### config.mk
export PLATFORM = asap7
export DESIGN_NAME = sdram_ahb_arbiter
export DESIGN_NICKNAME = d
export VERILOG_FILES = /design/src/rtl/sdram_ahb_arbiter.sv
export SDC_FILE = /design/constraint.sdc
export NUM_CORES = 1
export LEC_CHECK = 0
export ABC_CLOCK_PERIOD_IN_PS = 800
export CORE_MARGIN = 1
export CORE_UTILIZATION = 65
export CORNER = WC
export CTS_BUF_LIST = BUFx4_ASAP7_75t_R BUFx8_ASAP7_75t_R
export DETAILED_ROUTE_END_ITERATION = 10
export DONT_BUFFER_PORTS = 1
export PLACE_DENSITY = 0.95
export SYNTH_ARGS = -nofsm -noshare
export SYNTH_HDL_FRONTEND = slang
export SYNTH_SLANG_ARGS = --single-unit
### constraint.sdc
# times in ps, capacitances in fF
create_clock -name in_HCLK -period 800 [get_ports in_HCLK]
set_input_delay 240 -clock in_HCLK [delete_from_list [all_inputs] [get_ports in_HCLK]]
set_output_delay 240 -clock in_HCLK [all_outputs]
set_load 5 [all_outputs]
### src/rtl/sdram_ahb_arbiter.sv
// sdram_ahb_arbiter: two-requester round-robin arbiter in front of the
// single AHB-style slave port of sdram_controller. Each transaction is one
// beat. The winner's command is captured, then one HSEL cycle is issued.
// The arbiter waits for HREADY, then pulses ack (with read data) back to
// the winner.
//
// Optional feature: define SDRAM_ARB_TIMEOUT_EN to abort a transaction
// whose HREADY stays low for TIMEOUT_CYC cycles. The abort returns ack
// with out_err = 1 and out_rdata = 0. Without the macro, WAIT lasts
// indefinitely and out_err is tied to 0.
//
// Handshakes:
//   requester side - raise in_req[n] together with in_write[n],
//     in_addrN and in_wdataN, and hold them until out_ack[n] pulses for
//     one cycle. out_rdata and out_err are valid in that ack cycle.
//     Dropping in_req early does not cancel a granted transaction.
//   controller side - out_HSEL is high for exactly one cycle with
//     HWRITE/HADDR/HWDATA valid. Those three stay stable until
//     completion. The first cycle after the HSEL cycle that has
//     in_HREADY = 1 completes the access, with in_HRDATA valid in that
//     cycle.
module sdram_ahb_arbiter #(
  parameter int ADDR_W      = 32,
  parameter int DATA_W      = 32,
  parameter int TIMEOUT_CYC = 64
) (
  input  logic              in_HCLK,
  input  logic              in_HRESET,
  input  logic [1:0]        in_req,
  input  logic [1:0]        in_write,
  input  logic [ADDR_W-1:0] in_addr0,
  input  logic [ADDR_W-1:0] in_addr1,
  input  logic [DATA_W-1:0] in_wdata0,
  input  logic [DATA_W-1:0] in_wdata1,
  output logic [1:0]        out_ack,
  output logic [DATA_W-1:0] out_rdata,
  output logic              out_err,
  output logic [1:0]        out_grant,
  output logic              out_HSEL,
  output logic              out_HWRITE,
  output logic [ADDR_W-1:0] out_HADDR,
  output logic [DATA_W-1:0] out_HWDATA,
  input  logic              in_HREADY,
  input  logic [DATA_W-1:0] in_HRDATA,
  output logic [1:0]        out_dbg_state
);

  typedef enum logic [1:0] {
    S_IDLE  = 2'd0,
    S_ISSUE = 2'd1,
    S_WAIT  = 2'd2,
    S_DONE  = 2'd3
  } state_t;

  state_t              state_q, state_d;
  logic                last_q, last_d;     // index of the previous winner
  logic [1:0]          grant_q, grant_d;
  logic                hsel_q, hsel_d;
  logic                wr_q, wr_d;
  logic [ADDR_W-1:0]   addr_q, addr_d;
  logic [DATA_W-1:0]   wdata_q, wdata_d;
  logic [1:0]          ack_q, ack_d;
  logic [DATA_W-1:0]   rdata_q, rdata_d;
  logic                win;

`ifdef SDRAM_ARB_TIMEOUT_EN
  localparam int CNT_W = $clog2(TIMEOUT_CYC + 1);
  logic [CNT_W-1:0]    cnt_q, cnt_d;
  logic                err_q, err_d;
`endif

  // Next-state and next-output logic for the arbitration FSM
  always_comb begin
    state_d = state_q;
    last_d  = last_q;
    grant_d = grant_q;
    hsel_d  = 1'b0;
    wr_d    = wr_q;
    addr_d  = addr_q;
    wdata_d = wdata_q;
    ack_d   = 2'b00;
    rdata_d = rdata_q;
    win     = 1'b0;
`ifdef SDRAM_ARB_TIMEOUT_EN
    cnt_d   = cnt_q;
    err_d   = 1'b0;
`endif
    case (state_q)
      S_IDLE: begin
        if (|in_req) begin
          // With both requesting, the one that did not win last time goes.
          win     = (in_req == 2'b11) ? ~last_q : in_req[1];
          last_d  = win;
          grant_d = win ? 2'b10 : 2'b01;
          wr_d    = in_write[win];
          addr_d  = win ? in_addr1  : in_addr0;
          wdata_d = win ? in_wdata1 : in_wdata0;
          hsel_d  = 1'b1;
          state_d = S_ISSUE;
`ifdef SDRAM_ARB_TIMEOUT_EN
          cnt_d   = '0;
`endif
        end
      end
      S_ISSUE: begin
        state_d = S_WAIT;
      end
      S_WAIT: begin
        if (in_HREADY) begin
          if (!wr_q) rdata_d = in_HRDATA;
          ack_d   = grant_q;
          state_d = S_DONE;
        end
`ifdef SDRAM_ARB_TIMEOUT_EN
        else if (cnt_q == CNT_W'(TIMEOUT_CYC - 1)) begin
          err_d   = 1'b1;
          rdata_d = '0;
          ack_d   = grant_q;
          state_d = S_DONE;
        end else begin
          cnt_d = cnt_q + 1'b1;
        end
`endif
      end
      S_DONE: begin
        grant_d = 2'b00;
        state_d = S_IDLE;
      end
      default: state_d = S_IDLE;
    endcase
  end

  // State and registered outputs; reset drops any in-flight transaction
  always_ff @(posedge in_HCLK or negedge in_HRESET) begin
    if (!in_HRESET) begin
      state_q <= S_IDLE;
      last_q  <= 1'b1;
      grant_q <= 2'b00;
      hsel_q  <= 1'b0;
      wr_q    <= 1'b0;
      addr_q  <= '0;
      wdata_q <= '0;
      ack_q   <= 2'b00;
      rdata_q <= '0;
    end else begin
      state_q <= state_d;
      last_q  <= last_d;
      grant_q <= grant_d;
      hsel_q  <= hsel_d;
      wr_q    <= wr_d;
      addr_q  <= addr_d;
      wdata_q <= wdata_d;
      ack_q   <= ack_d;
      rdata_q <= rdata_d;
    end
  end

`ifdef SDRAM_ARB_TIMEOUT_EN
  // WAIT-cycle counter and abort flag
  always_ff @(posedge in_HCLK or negedge in_HRESET) begin
    if (!in_HRESET) begin
      cnt_q <= '0;
      err_q <= 1'b0;
    end else begin
      cnt_q <= cnt_d;
      err_q <= err_d;
    end
  end
  assign out_err = err_q;
`else
  assign out_err = 1'b0;
`endif

  assign out_ack       = ack_q;
  assign out_rdata     = rdata_q;
  assign out_grant     = grant_q;
  assign out_HSEL      = hsel_q;
  assign out_HWRITE    = wr_q;
  assign out_HADDR     = addr_q;
  assign out_HWDATA    = wdata_q;
  assign out_dbg_state = state_q;

endmodule

==> out/qor.csv, run 1 <==
metric;value;unit
synth_top_area_share;59.4;%
die_w;12.2;microns
netlist_instances;397;
end_kind;primary output;
ys_warn_count;1;
die_h;12.2;microns
min_from;out_grant[0]$_DFFE_PN0P_;
synth_area_leader_cell;DFFASRHQNx1;
worst_pin_slew;219;ps
wl_per_cell;2.78;microns
synthFlopType;DFFASRHQNx1;
ys_top_cells_by_area;DFFASRHQNx1 59%, AO222x2 17%, INVx1 7.2%;
dp.cells;544;
overflow;0;
finalWirelength;1560;microns
layout_commonest_cell;INVx1;
drt-pass1-iter-count;4;
post_cts_resized;0;
crit_slowest_cell;DFFASRHQNx1;
min_path_type;flip-flop to flip-flop;
cts_hold_buf;0;
stdcell_area;73.1;sq um
grtUsageTotal;12.3;%
grt_pass1_vias;4322;
diodes;0;
cts.sinks;105;
syn_area;67.0;sq um
leakage;0.521;uW
max-slew-margin-rel;31.6;%
rsz0062_at_grt;no;
grt_pass1_wl;2310;microns
startpoint;out_dbg_state[0]$_DFFE_PN0P_;
ios;272;
synthArstFlopShare;100;%
dp_hpwl;1210;microns
routabilityCongestion;0.571;
slowest_delay;152;ps
arrival;344;ps
fp-row-count;37;
synth.yosys.seq_area_share;59.4;%
cap_violations;0;
drive_gt1_share;18.9;%
postCtsSetupRepairBufs;0;
max_freq;1.71;GHz
path_class;flip-flop to primary output;
area_delta_synth_final;9.00;%
setup_viol;0;
synth-seq-cells;105;
wl_m3;687;microns
syn_area_per_cell;0.169;sq um
portBuffers;0;
dpl_cell_area;71.3;sq um
cts-root-buf;BUFx4;
h-tree-depth;3;
die_area;148;sq um
via_per_inst;8.32;
via_count;4660;
slew_viol_final;0;
final_cells;560;
setup_tns;0;ps
path_cells;INVx1;
skew;6.82;ps
crit_buf_inv;1;
ys_types;19;
routedLengthm2;403;microns
cts_max_path_buffers;2;
drt_iter0_drc;199;
clkLatencyLatePin;95;ps
start_util;66.5;%
wl_m4;312;microns
cts_tree;built;
crit_path_start_kind;flip-flop;
ant_nets;0;
fin_crit_sh;73.0;%
critPathTopFamily;flip-flops;
period_minus_slack;584;ps
hold_viol_final;0;
cp_max_fo;12;
power_density;7950;nW/um^2
ir_worst_vdd;0.00293;V
clkSlewWorstSetupHoldPaths;41;ps
drc;0;
numCtsBuffers;9;
required;560;ps
outcome;completed;
final_nets;648;
layout_common_cells;109 x INVx1, 105 x DFFASRHQNx1, 105 x TIEHIx1;
r2r-start;out_dbg_state[0]$_DFFE_PN0P_;
grt_max_degree;106;
core_region_area;101;sq um
cells by family after synthesis:
kind of cell	share of synthesized area, %
XOR/XNOR	0.239
AND/OR/NAND/NOR	6.46
AO/OA/AOI/OAI	22.3
other	0.130
flip-flops	59.4
buffers and inverters	11.5
final timing paths:
path,cells past startpoint,endpoint,slack [ps]
max,1,out_dbg_state[0],216
min,1,out_ack[0]$_DFF_PN0_,83
max reg2reg,4,out_rdata[1]$_DFFE_PN0P_,258
min reg2reg,1,out_ack[0]$_DFF_PN0_,83
max in group asynchronous,0,last_q$_DFFE_PN1P_,597
min in group asynchronous,0,out_rdata[4]$_DFFE_PN0P_,106
cell usage after synthesis, types with 2 or more instances:
library cell	n
INVx1	110
AO21x1	34
AOI21x1	2
OA211x2	2
DFFASRHQNx1	105
NOR2x1	2
BUFx6f	2
AO222x2	65
AND5x1	32
BUFx2	30
BUFx3	5
power breakdown:
group | total, uW | internal [uW] | switching [uW]
Sequential | 221 | 200 | 20.6
Clock | 64.6 | 27.4 | 37.2
Combinational | 295 | 93.9 | 201
per-stage QoR:
stage | utilization (%) | worst slack [ps] | power (uW) | hold WS [ps]
floorplan | - | 337 | 500 | 81.2
global placement | 70.7 | 239 | 512 | 84.5
detailed placement | 70.7 | 231 | 519 | 84.4
CTS | 72.4 | 218 | 581 | 83.8
global route | 72.4 | 206 | 597 | 87.4
finish | 72.4 | 216 | 581 | 83.5
flip-flops by register name, indices dropped and copies added (netlist names):
register       cells
out_ack            2
last_q             1
out_HWRITE         1
out_HSEL           1
out_HADDR         32
out_dbg_state      2
out_rdata         32
out_grant          2
out_HWDATA        32
layer usage:
metal  share of wire [%]  up-vias  track usage (%)
M1                     -     1507                -
M2                    26     2389             23.6
M3                    44      604             23.0
M4                    20      160             7.93
M5                   9.9        0             7.34
M6                     0        0                0
M7                     0        -                0
cell type report:
| class | instances | area (sq um) |
|---|---|---|
| tie | 106 | 4.64 |
| fill | 428 | 27.8 |
| inverter | 110 | 4.83 |
| tap | 74 | 2.16 |
| clock inverter | 4 | 0.306 |
| clock buffer | 12 | 1.44 |
| timing repair buffer | 6 | 0.481 |
| sequential | 105 | 39.8 |
| multi-input combinational | 143 | 19.4 |
(Power assumes the default switching activity.)
==> run 2: changes to the inputs <==
ABC_CLOCK_PERIOD_IN_PS = 605   (was 800)
clock period = 605 ps   (was 800 ps; I/O delays follow)
==> out/qor.csv, run 2 (synthesis results as in run 1) <==
metric;value;unit;change
die_h;12.2;microns;unchanged
die_w;12.2;microns;unchanged
cap_violations;0;;unchanged
cts.sinks;105;;unchanged
ios;272;;unchanged
path_cells;INVx2;;
drt_iter0_drc;175;;-12%
required;424;ps;-137 ps
routabilityCongestion;0.558;;-2.3%
cts_hold_buf;0;;unchanged
grt_max_degree;106;;unchanged
grtUsageTotal;12.4;%;+0.12 points
r2r_end;out_HADDR[21]$_DFFE_PN0P_;;
crit_buf_inv;1;;unchanged
leakage;0.529;uW;+1.6%
grt_pass1_vias;4323;;+0.023%
arrival;334;ps;-10 ps
ir_worst_vdd;0.00433;V;+48%
die_area;148;sq um;unchanged
h-tree-depth;3;;unchanged
via_per_inst;8.35;;+0.31%
cp_max_fo;34;;+22
layout_commonest_cell;INVx1;;
rsz0062_at_grt;no;;
hold_ws;47.4;ps;-36.1 ps
grt_pass1_wl;2340;microns;+1.3%
critPathTopFamily;flip-flops;;
ant_nets;0;;unchanged
slowest_delay;126;ps;-26 ps
via_count;4708;;+1.0%
slew_viol_final;0;;unchanged
skew;5.69;ps;-1.13 ps
cts_max_path_buffers;2;;unchanged
cts_tree;built;;
drt-pass1-iter-count;4;;unchanged
wl_m4;338;microns;+8.3%
crit_slowest_cell;DFFASRHQNx1;;
rr_worst_depth;4;;unchanged
outcome;completed;;
crit_path_start_kind;flip-flop;;
start_util;66.5;%;unchanged
hold_viol_final;0;;unchanged
routedLengthm2;391;microns;-3.0%
worst_pin_slew;201;ps;-17.6 ps
area_delta_synth_final;9.57;%;
dp_hpwl;1210;microns;+0.26%
postCtsSetupRepairBufs;0;;unchanged
wl_per_cell;2.77;microns;-0.65%
layout_common_cells;109 x INVx1, 105 x DFFASRHQNx1, 105 x TIEHIx1;;
end_kind;primary output;;
portBuffers;0;;unchanged
path_class;flip-flop to primary output;;
r2r-start;out_dbg_state[1]$_DFFE_PN0P_;;
overflow;0;;unchanged
min_path_type;input pin to asynchronous set/reset pin;;
core_region_area;101;sq um;unchanged
post_cts_resized;0;;unchanged
drive_gt1_share;19.6;%;+0.66 points
wl_m3;693;microns;+0.87%
finalWirelength;1560;microns;about the same
setup_viol;0;;unchanged
max_freq;1.94;GHz;
cts-root-buf;BUFx4;;
period_minus_slack;515;ps;
numCtsBuffers;9;;unchanged
clkSlewWorstSetupHoldPaths;41;ps;about the same
clkLatencyLatePin;93;ps;about the same
fp-row-count;37;;unchanged
setup_tns;0;ps;unchanged
fin_crit_sh;85.2;%;
r2r_slack;143;ps;-115 ps
final_nets;653;;+0.77%
power_density;10500;nW/um^2;+32%
fillerInstances;420;;-1.9%
max-slew-margin-rel;37.1;%;+5.5 points
drc;0;;unchanged
diodes;0;;unchanged
-- run 2: changes by cell type in the layout (fill, tap and decap cells not counted), sizes merged --
cell | before | now
BUF | 18 | 24
INV | 114 | 112
-- run 2: routing by layer --
metal  share of wire (%)  up-vias  global-route usage, %
M5                   8.8        0                   6.67
M4                    22      157                   8.30
M7                     0        -                      0
M6                     0        0                      0
M3                    44      681                   22.6
M2                    25     2354                   24.9
M1                     -     1516                      -
-- run 2: power breakdown --
part	total, uW	internal (uW)	switching, uW
Combinational	396	126	270
Clock	86.4	39.3	47.1
Sequential	290	265	24.7
-- run 2: how the worst max path moves through the flow --
stage	from	to	cells past startpoint	slack (ps)
after floorplan	out_dbg_state[1]$_DFFE_PN0P_	out_dbg_state[1]	2	201
after global placement	in_req[1]	out_HWDATA[3]$_DFFE_PN0P_	4	144
after detailed placement	in_req[1]	out_HADDR[17]$_DFFE_PN0P_	4	139
after CTS	out_dbg_state[1]$_DFFE_PN0P_	out_dbg_state[1]	1	91
after global routing	out_dbg_state[1]$_DFFE_PN0P_	out_dbg_state[1]	1	78
final	out_dbg_state[1]$_DFFE_PN0P_	out_dbg_state[1]	1	90
-- run 2: layout make-up --
type / count / area [sq um] / area share (%)
multi-input cells: 143 / 19.4 / 26.4
inverters: 110 / 4.83 / 6.57
clock inverters: 2 / 0.131 / 0.179
tie cells: 106 / 4.64 / 6.31
repair buffers: 11 / 0.860 / 1.17
clock buffers: 13 / 1.62 / 2.20
flip-flops and latches: 105 / 39.8 / 54.2
well taps: 74 / 2.16 / 2.94
-- run 2: stage by stage --
stage	setup slack, ps	cell area (sq um)	cells	util, %	total power [uW]
floorplan	201	71.6	501	-	661
global placement	144	71.7	549	71.1	680
detailed placement	139	71.7	549	71.1	688
CTS	90.8	73.5	564	72.8	772
global route	78.2	73.5	564	72.8	793
finish	89.8	73.5	564	72.8	772
==> run 3: changes to the inputs <==
CELL_PAD_IN_SITES_DETAIL_PLACEMENT = 1   (was default)
CELL_PAD_IN_SITES_GLOBAL_PLACEMENT = 2   (was default)
CORE_UTILIZATION = 40   (was 65)
PLACE_DENSITY = 0.94   (was 0.95)
==> out/qor.csv, run 3 (synthesis results as in run 1) <==
metric;value;unit;change
outcome;completed;;
fin_crit_sh;87.1;%;+2.0 points
power_density;10400;nW/um^2;-1.3%
drt_iter0_drc;156;;-11%
finalWirelength;1690;microns;+8.4%
post_cts_resized;0;;unchanged
setup_viol;0;;unchanged
drt-pass1-iter-count;3;;-1
wl_m3;719;microns;+3.8%
final_cells;583;;+3.4%
r2r_end;out_HADDR[28]$_DFFE_PN0P_;;
cts-root-buf;BUFx4;;
endpoint;out_dbg_state[1];;
overflow;0;;unchanged
path_class;flip-flop to primary output;;
r2r_slack;162;ps;+19 ps
postCtsSetupRepairBufs;0;;unchanged
hold_viol_final;0;;unchanged
end_kind;primary output;;
ant_nets;0;;unchanged
die_h;14.9;microns;+23%
cap_violations;0;;unchanged
numCtsBuffers;9;;unchanged
wl_m4;281;microns;-17%
die_area;223;sq um;+51%
power;767;uW;-0.64%
routedLengthm2;530;microns;+36%
crit_slowest_cell;DFFASRHQNx1;;
crit_path_start_kind;flip-flop;;
leakage;0.524;uW;-0.97%
critPathTopFamily;flip-flops;;
ir_worst_vdd;0.00167;V;-61%
arrival;346;ps;+12 ps
max_freq;1.90;GHz;-2.3%
slowest_delay;129;ps;+3 ps
worst_pin_slew;212;ps;+10.5 ps
startpoint;out_dbg_state[1]$_DFFE_PN0P_;;
dp_hpwl;1280;microns;+5.4%
core_region_area;164;sq um;+62%
cp_max_fo;34;;unchanged
fp-row-count;47;;+27%
final_nets;651;;-0.31%
min_path_type;input pin to asynchronous set/reset pin;;
cts_hold_buf;0;;unchanged
h-tree-depth;3;;unchanged
drive_gt1_share;19.4;%;-0.16 points
rsz0062_at_grt;no;;
start_util;40.9;%;-26 points
drc;0;;unchanged
cts_tree;built;;
path_depth;1;;unchanged
diodes;0;;unchanged
routabilityCongestion;0.579;;+3.8%
grtUsageTotal;8.97;%;-3.5 points
dpl_cell_area;72.2;sq um;+0.69%
layout_commonest_cell;INVx1;;
dp.cells;567;;+3.3%
path_cells;INVx2;;
rr_worst_depth;4;;unchanged
crit_buf_inv;1;;unchanged
clkLatencyLatePin;96;ps;+3 ps
setup_tns;0;ps;unchanged
grt_pass1_vias;4345;;+0.51%
stdcell_area;74.0;sq um;+0.71%
die_w;14.9;microns;+23%
r2r-start;out_dbg_state[1]$_DFFE_PN0P_;;
grt_max_degree;106;;unchanged
cts_max_path_buffers;2;;unchanged
slew_viol_final;0;;unchanged
via_count;4628;;-1.7%
max-slew-margin-rel;33.8;%;-3.3 points
clkSlewWorstSetupHoldPaths;46;ps;+5 ps
wl_per_cell;2.90;microns;+4.9%
via_per_inst;7.94;;-4.9%
grt_pass1_wl;2520;microns;+7.9%
layout_common_cells;109 x INVx1, 105 x DFFASRHQNx1, 105 x TIEHIx1;;
portBuffers;0;;unchanged
ios;272;;unchanged
area_delta_synth_final;10.4;%;
cts.sinks;105;;unchanged
required;424;ps;about the same
period_minus_slack;527;ps;+12.0 ps
skew;7.23;ps;+1.54 ps
==> run 3: area by class of cell <==
| cell class | count | area [sq um] |
|---|---|---|
| tie | 106 | 4.64 |
| sequential | 105 | 39.8 |
| fill | 922 | 89.8 |
| clock inverter | 7 | 0.860 |
| tap | 94 | 2.74 |
| inverter | 110 | 4.83 |
| multi-input combinational | 143 | 19.4 |
| timing repair buffer | 9 | 0.773 |
| clock buffer | 9 | 0.919 |
==> run 3: worst min-delay path by stage <==
stage                                   startpoint                         to  slack (ps)  cells past startpoint
after global placement    out_rdata[0]$_DFFE_PN0P_   out_rdata[0]$_DFFE_PN0P_          86                      1
after CTS                                in_HRESET  out_rdata[28]$_DFFE_PN0P_          40                      0
after detailed placement  out_grant[0]$_DFFE_PN0P_       out_ack[0]$_DFF_PN0_          87                      1
final                                    in_HRESET  out_rdata[28]$_DFFE_PN0P_          43                      0
after global routing                     in_HRESET  out_rdata[28]$_DFFE_PN0P_          33                      0
after floorplan           out_rdata[0]$_DFFE_PN0P_   out_rdata[0]$_DFFE_PN0P_          81                      1
==> run 3: report_power, final <==
part	internal (uW)	switching, uW
Clock	26.6	55.6
Sequential	265	24.2
Combinational	125	270
Total	417	350
==> run 3: metal layers <==
metal / part of all wire, % / GRT usage (%) / vias to the layer above
M2: 31 / 18.2 / 2463
M1: - / - / 1513
M7: 0 / 0 / -
M3: 43 / 15.9 / 493
M6: 0 / 0 / 0
M5: 9.4 / 5.19 / 0
M4: 17 / 5.58 / 159
==> run 3: metrics by stage <==
step                hold slack [ps]  worst slack [ps]  utilization (%)
floorplan                      81.2               201                -
global placement               85.5               167             44.1
detailed placement             86.8               159             44.1
CTS                            40.2              77.1             45.2
global route                   32.7              62.0             45.2
finish                         42.9              77.8             45.2
